### src/rtl/ysyx_23060136_ifu_fetch_pkg.sv
`default_nettype none
// ============================================================================
// Module      : ysyx_23060136_ifu_fetch_pkg
// Description : Shared widths, reset PC and fetch FSM state encoding for IFU.
// Revision    : 1.0 - initial release
// ============================================================================
package ysyx_23060136_ifu_fetch_pkg;

    localparam int BITS_W = 64;
    localparam int INST_W = 32;

    localparam logic [BITS_W-1:0] RST_PC = 64'h0000_0000_8000_0000;

    typedef enum logic [1:0] {
        S_REQ  = 2'd0,
        S_WAIT = 2'd1,
        S_HOLD = 2'd2,
        S_DROP = 2'd3
    } ifu_state_e;

endpackage
`default_nettype wire

### src/rtl/ysyx_23060136_ifu_fetch.sv
`default_nettype none
// ============================================================================
// Module      : ysyx_23060136_ifu_fetch
// Description : Single-outstanding instruction fetch unit with a one-entry
//               slot towards IDU and redirect squashing of in-flight fetches.
// Revision    : 1.0 - initial release
// ============================================================================
module ysyx_23060136_ifu_fetch
    import ysyx_23060136_ifu_fetch_pkg::*;
#(
    parameter logic [63:0] RST_PC = ysyx_23060136_ifu_fetch_pkg::RST_PC
) (
    input  logic                clk,
    input  logic                rst,

    output logic [BITS_W-1:0]   IFU_o_araddr,
    output logic                IFU_o_arvalid,
    input  logic                IFU_i_arready,
    input  logic [INST_W-1:0]   IFU_i_rdata,
    input  logic [1:0]          IFU_i_rresp,
    input  logic                IFU_i_rvalid,
    output logic                IFU_o_rready,

    input  logic                EXU_i_redirect,
    input  logic [BITS_W-1:0]   EXU_i_redirect_pc,

    output logic [BITS_W-1:0]   IFU_o_pc,
    output logic [INST_W-1:0]   IFU_o_inst,
    output logic                IFU_o_commit,
    output logic                IFU_o_fetch_err,
    output logic                IFU_o_valid,
    input  logic                IDU_i_ready
);

    ifu_state_e         r_state;
    ifu_state_e         w_state_nxt;

    logic [BITS_W-1:0]  r_fetch_pc;
    logic [BITS_W-1:0]  w_fetch_pc_nxt;
    logic [BITS_W-1:0]  r_redir_pc;
    logic [BITS_W-1:0]  w_redir_pc_nxt;
    logic               r_redir_pend;
    logic               w_redir_pend_nxt;

    logic [BITS_W-1:0]  r_slot_pc;
    logic [INST_W-1:0]  r_slot_inst;
    logic               r_slot_err;
    logic               w_slot_load;
    logic               w_resp_err;

    assign w_resp_err = (IFU_i_rresp != 2'b00);

    // ------------------------------------------------------------------------
    // Next-state logic; a redirect takes priority over every other event.
    // ------------------------------------------------------------------------
    always_comb begin
        w_state_nxt      = r_state;
        w_fetch_pc_nxt   = r_fetch_pc;
        w_redir_pc_nxt   = EXU_i_redirect ? EXU_i_redirect_pc : r_redir_pc;
        w_redir_pend_nxt = r_redir_pend;
        w_slot_load      = 1'b0;

        case (r_state)
            S_REQ: begin
                // The request already on the bus is never withdrawn; a
                // redirect only marks its eventual response as wrong-path.
                if (EXU_i_redirect) begin
                    w_redir_pend_nxt = 1'b1;
                end
                if (IFU_i_arready) begin
                    w_state_nxt = (EXU_i_redirect || r_redir_pend) ? S_DROP : S_WAIT;
                end
            end

            S_WAIT: begin
                if (EXU_i_redirect) begin
                    if (IFU_i_rvalid) begin
                        w_state_nxt      = S_REQ;
                        w_fetch_pc_nxt   = EXU_i_redirect_pc;
                        w_redir_pend_nxt = 1'b0;
                    end else begin
                        w_state_nxt      = S_DROP;
                        w_redir_pend_nxt = 1'b1;
                    end
                end else if (IFU_i_rvalid) begin
                    w_slot_load    = 1'b1;
                    w_fetch_pc_nxt = r_fetch_pc + 64'd4;
                    w_state_nxt    = S_HOLD;
                end
            end

            S_HOLD: begin
                if (EXU_i_redirect) begin
                    w_state_nxt    = S_REQ;
                    w_fetch_pc_nxt = EXU_i_redirect_pc;
                end else if (IDU_i_ready) begin
                    w_state_nxt = S_REQ;
                end
            end

            S_DROP: begin
                // Latest redirect target wins, even one arriving with rvalid.
                if (IFU_i_rvalid) begin
                    w_state_nxt      = S_REQ;
                    w_fetch_pc_nxt   = w_redir_pc_nxt;
                    w_redir_pend_nxt = 1'b0;
                end
            end

            default: begin
                w_state_nxt = S_REQ;
            end
        endcase
    end

    always_ff @(posedge clk or negedge rst) begin
        if (!rst) begin
            r_state      <= S_REQ;
            r_fetch_pc   <= RST_PC;
            r_redir_pc   <= '0;
            r_redir_pend <= 1'b0;
        end else begin
            r_state      <= w_state_nxt;
            r_fetch_pc   <= w_fetch_pc_nxt;
            r_redir_pc   <= w_redir_pc_nxt;
            r_redir_pend <= w_redir_pend_nxt;
        end
    end

    always_ff @(posedge clk or negedge rst) begin
        if (!rst) begin
            r_slot_pc   <= '0;
            r_slot_inst <= '0;
            r_slot_err  <= 1'b0;
        end else if (w_slot_load) begin
            r_slot_pc   <= r_fetch_pc;
            r_slot_inst <= IFU_i_rdata;
            r_slot_err  <= w_resp_err;
        end
    end

    // Handshake outputs are gated by reset so they drop the moment it asserts.
    assign IFU_o_arvalid   = rst && (r_state == S_REQ);
    assign IFU_o_araddr    = IFU_o_arvalid ? r_fetch_pc : '0;
    assign IFU_o_rready    = rst && ((r_state == S_WAIT) || (r_state == S_DROP));
    assign IFU_o_valid     = rst && (r_state == S_HOLD);
    assign IFU_o_commit    = IFU_o_valid;

    assign IFU_o_pc        = r_slot_pc;
    assign IFU_o_inst      = r_slot_inst;
    assign IFU_o_fetch_err = r_slot_err;

endmodule
`default_nettype wire

### config.mk
export PLATFORM = asap7
export DESIGN_NAME = ysyx_23060136_ifu_fetch
export DESIGN_NICKNAME = d
export VERILOG_FILES = /design/src/rtl/ysyx_23060136_ifu_fetch_pkg.sv /design/src/rtl/ysyx_23060136_ifu_fetch.sv
export SDC_FILE = /design/constraint.sdc
export NUM_CORES = 1
export LEC_CHECK = 0
export ABC_AREA = 1
export BUFFER_PORTS_ARGS = -buffer_cell BUFx4_ASAP7_75t_R
export CAP_MARGIN = 20
export CORE_ASPECT_RATIO = 0.5
export CORE_UTILIZATION = 62
export CORNER = BC
export CTS_CLUSTER_DIAMETER = 25
export DETAILED_ROUTE_END_ITERATION = 8
export HOLD_SLACK_MARGIN = 15.0
export PLACE_DENSITY = 0.9
export SETUP_SLACK_MARGIN = 2.0
export SYNTH_ARGS = -nofsm -noshare
export SYNTH_HDL_FRONTEND = slang
export SYNTH_SLANG_ARGS = --single-unit
### constraint.sdc
# times in ps, capacitances in fF
create_clock -name clk -period 440 [get_ports clk]
set_input_delay 22 -clock clk [delete_from_list [all_inputs] [get_ports clk]]
set_output_delay 22 -clock clk [all_outputs]
set_load 1 [all_outputs]
======== Word-level counts from Yosys, hierarchy flattened ========
Cells that the tools add are included.
storage, ports and cells
  bits of input ports ..................... 104
  word-level logic and storage cells ...... 56
  output and inout bits ................... 165
  register bits ........................... 228
operators by class
  muxes and demuxes ....................... 25
  equality and inequality tests ........... 11
  reductions and logical operators ........ 12
  add/sub/neg operators ................... 1
operators with widths
  cell                   count
  $mux 64                7
  $pmux 64 s3            1
  $add 64x3->64 const B  1
  $mux 2                 8
  $ne 2x2->1 const B     6
  $reduce_and 4->1       3
  $pmux 2 s4             1
  $mux 1                 7
  $ne 3x3->1 const B     2
  $reduce_bool 3->1      2
  $eq 2x2->1 const B     2
  $logic_and 1x1->1      3
  $pmux 1 s3             1
  $eq 2x1->1 const B     1
  $logic_not 2->1        1
  $logic_or 1x1->1       2
  $reduce_bool 2->1      1

======== Longest topological paths before layout ========
  word-level depth ........................ 4
  mapped depth ............................ 11
  mapped depth without buffers ............ 10

======== Least setup slack after synthesis ========
No wires, ideal clock.
  path type ............................... reg2reg
  from .................................... reg r_fetch_pc[3]
  to ...................................... reg r_fetch_pc[49]
  buffers on the path ..................... 0
  cell stages (with the launch flop) ...... 10
  data required time ...................... 424.9 ps
  library setup time ...................... 15.1 ps
  arrival ................................. 199.4 ps
  clock period less this slack ............ 214.5 ps
  slack ................................... 225.5 ps
  cells stage by stage .................... DFFASRHQNx1 > NOR2x2 > NAND2x2 > NOR2x2 > NAND2x2 > NOR2x2 > INVx3 > OA21x2 > NAND2x1 > AOI21x1
between the ends
  longest elaborated chain between the ends .. 4
RTL lines
  item                      line                            source
  start: declaration        ysyx_23060136_ifu_fetch.sv:38   logic [BITS_W-1:0] r_fetch_pc;
  start signal: assignment  ysyx_23060136_ifu_fetch.sv:124  r_fetch_pc <= w_fetch_pc_nxt;
  $add 64x3->64             ysyx_23060136_ifu_fetch.sv:87   w_fetch_pc_nxt = r_fetch_pc + 64'd4;
  $mux 64                   ysyx_23060136_ifu_fetch.sv:85   end else if (IFU_i_rvalid) begin
  $mux 64                   ysyx_23060136_ifu_fetch.sv:76   if (EXU_i_redirect) begin
  $pmux 64 s3               ysyx_23060136_ifu_fetch.sv:63   case (r_state)
No other way between the ends. The select of a mux whose other input is x is not followed.
A chain may end at the register's enable or synchronous reset.

======== Final worst setup path ========
  from .................................... reg r_state[1]
  to ...................................... reg r_slot_inst[23], in the netlist IFU_o_inst[23]
between the ends
  longest elaborated chain between the ends .. 2
RTL lines
  item                      line                            source
  start: declaration        ysyx_23060136_ifu_fetch.sv:35   ifu_state_e r_state;
  start signal: assignment  ysyx_23060136_ifu_fetch.sv:123  r_state <= w_state_nxt;
  $eq 2x1->1                ysyx_23060136_ifu_fetch.sv:63
  $mux 1                    ysyx_23060136_ifu_fetch.sv:63
  end signal: assignment    ysyx_23060136_ifu_fetch.sv:137  r_slot_inst <= IFU_i_rdata;
  end: declaration          ysyx_23060136_ifu_fetch.sv:46   logic [INST_W-1:0] r_slot_inst;
No other way between the ends.

==> reports/metrics.yaml <==
drtIter0Drc: 654
slew_violations: 0
min_period_ps: 357
status: "finished clean"
cts_max_level: 1
post-route-period-util_pct: 81.0
final_area_sq_um: 269
rows: 47
vias_per_cell: 7.69
worstPathArrival_ps: 401
vias: 18904
synth.top_cells.by_count: "258 x INVx1, 228 x DFFASRHQNx1, 185 x AO21x1"
setup.worst_path.end: "IFU_o_inst[23]"
postCtsSetupRepairBufs: 0
syn_area_per_cell_sq_um: 0.130
finalHoldViolCount: 0
setup_viol: 0
fillers: 1313
drc: 0
hp-start: "EXU_i_redirect_pc[48]"
drv_cap: 0
ios: 269
worstSetupEndpointType: "register"
synthArstFlopShare_pct: 100
syn_inst: 1567
path_clk_slew_ps: 27
io_buffer_count: 268
grt_overflow: 0
synth_top_area_share_pct: 42.5
synth.area.top_cells: "DFFASRHQNx1 42%, AO21x1 7.9%, AND3x1 7.2%, NAND2x1 5.8%, INVx1 5.5%"
dr.pass1.iters: 6
power_density_nw_per_um2: 17000
cts_root_buf: "BUFx8"
reg2reg_setup_slack_ps: 83
cp.required_ps: 485
critPathLaunch: "r_state[1]"
r2r_start: "r_state[1]"
ys_seq_area_share_pct: 42.5
slowest_stage: "DFFASRHQNx1"
grt_usage_pct: 18.9
final_nets: 2437
cts_sinks: 228
wirelength_um: 6540
dr_wl_m4_um: 1420
ant_nets: 0
synth_cell_types: 33
fin_skew_ps: 11.4
yosysMostFrequentCell: "INVx1"
max_stage_delay_ps: 78
insertion_delay_ps: 68
dieHeight_um: 14.8
ys_ff_latch: 228
coreArea_sq_um: 325
rsz0062_at_grt: "no"
area_delta_synth_final_pct: 32.0
gp_congestion: 0.657
synthFlopType: "DFFASRHQNx1"
syn_area_sq_um: 204
grt_pass1_vias: 16599
cp-start-kind: "register"
hold_path.class: "input pin to register"
r2r-end: "IFU_o_inst[23]"
wl_m3_um: 3000
ir_drop_uv: 6080
path_cells: "INVx2 -> NOR2x2 -> BUFx6f -> AND3x1 -> BUFx2 -> AO21x1"
drive_above_1_share_pct: 35.1
cts_buffer_depth: 3
grt_pass1_wl_um: 9600
synth_warnings: 1
leakagePower_nw: 134
place_area_sq_um: 239
path_max_fanout: 118
grt_max_degree: 119
finalSetupTns_ps: 0
chipWidth_um: 27.6
initial_core_util_pct: 62.7
post-dp-hpwl_um: 4120
die-area_sq_um: 409
relSlewSlack_pct: 29.3
numCtsBuffers: 12
diodes: 0
crit_type: "register to register"
worstMarginPinSlew_ps: 226
r2r_cells: 6
tritoncts: "built"
avgRoutedWirePerCell_um: 2.66
synth_top_cell_by_area: "DFFASRHQNx1"
m2_length_um: 1800
fmax_mhz: 2800
-- registers in the layout, indices dropped and copies added, names as in the netlist --
signal,flops
IFU_o_fetch_err,1
IFU_o_inst,32
IFU_o_pc,64
r_fetch_pc,64
r_redir_pc,64
r_redir_pend,1
r_state,2
-- stage by stage --
stage	instances	hold WS [ps]	worst slack [ps]	power, mW	utilization [%]
final	2457	13.1	83.4	4.57	82.7
after global routing	2457	15.2	49.6	4.67	82.7
after CTS	2446	15.1	96.5	4.46	82.5
after detailed placement	2098	37.5	118	3.76	73.6
after global placement	2098	37.1	123	3.73	73.6
after floorplan	1794	-3.79	226	3.09	-
-- placed cells by master, fill, tap and decap left out, drive strengths merged --
| cell | instances |
|---|---|
| AND2 | 109 |
| AND3 | 167 |
| AND4 | 10 |
| AO21 | 185 |
| AO22 | 1 |
| AO221 | 3 |
| AO32 | 13 |
| AOI21 | 61 |
| AOI22 | 17 |
| AOI221 | 42 |
| BUF | 639 |
| CKINVDC | 2 |
| DFFASRHQN | 228 |
| INV | 266 |
| NAND2 | 143 |
| NAND3 | 16 |
| NOR2 | 139 |
| NOR3 | 3 |
| OA21 | 33 |
| OA211 | 1 |
| OA22 | 1 |
| OAI21 | 24 |
| OAI22 | 1 |
| OR3 | 1 |
| OR4 | 2 |
| TIEHI | 228 |
| XOR2 | 4 |
-- area by class of cell --
type	count	area, sq um	area share [%]
multi-input combinational	976	98.2	36.6
sequential	228	86.4	32.2
timing repair buffer	623	53.9	20.0
inverter	264	11.7	4.34
tie	228	9.97	3.71
clock buffer	16	4.27	1.59
tap	118	3.44	1.28
clock inverter	4	0.860	0.320
-- worst min path at each step --
stage,to,slack [ps],cells after the start
2_1_floorplan,r_fetch_pc[31],-4,0
3_3_place_gp,r_redir_pend,37,1
3_5_place_dp,r_redir_pend,38,1
4_1_cts,r_fetch_pc[46],15,6
5_1_grt,r_redir_pc[20],15,5
6_report,r_fetch_pc[48],13,6
-- metal layers --
metal	GRT usage, %	part of all wire [%]	vias up
M1	-	-	6376
M2	43.6	27	9647
M3	36.9	46	2532
M4	8.31	22	339
M5	4.02	4.7	8
M6	0.322	0.28	2
M7	0	0	-
-- kinds of logic after synthesis --
group / after synthesis / synth area share, %
compound gates: 382 / 21.1
xor+xnor: 4 / 0.315
buf+inv: 362 / 9.41
flops: 228 / 42.5
other cells: 1 / 0.0215
simple gates: 590 / 26.7
-- critical path: cells and delay by family (launching register included) --
kind	cells	cell delay [ps]
buf+inv	3	95
simple gates	2	84
flops	1	78
compound gates	1	12
-- report_power, final --
| group | internal [mW] | total, mW | leakage, nW | switching (mW) |
|---|---|---|---|---|
| Sequential | 1.15 | 1.44 | 26.3 | 0.296 |
| Combinational | 1.18 | 2.56 | 103 | 1.37 |
| Clock | 0.281 | 0.569 | 4.57 | 0.288 |
-- timing repair --
item / CTS / global route
gates resized for setup: 0 / 0
hold buffers: 328 / 11
endpoints found under the hold margin: 247 / 12
Note: power is estimated with default switching activity, not from simulation.
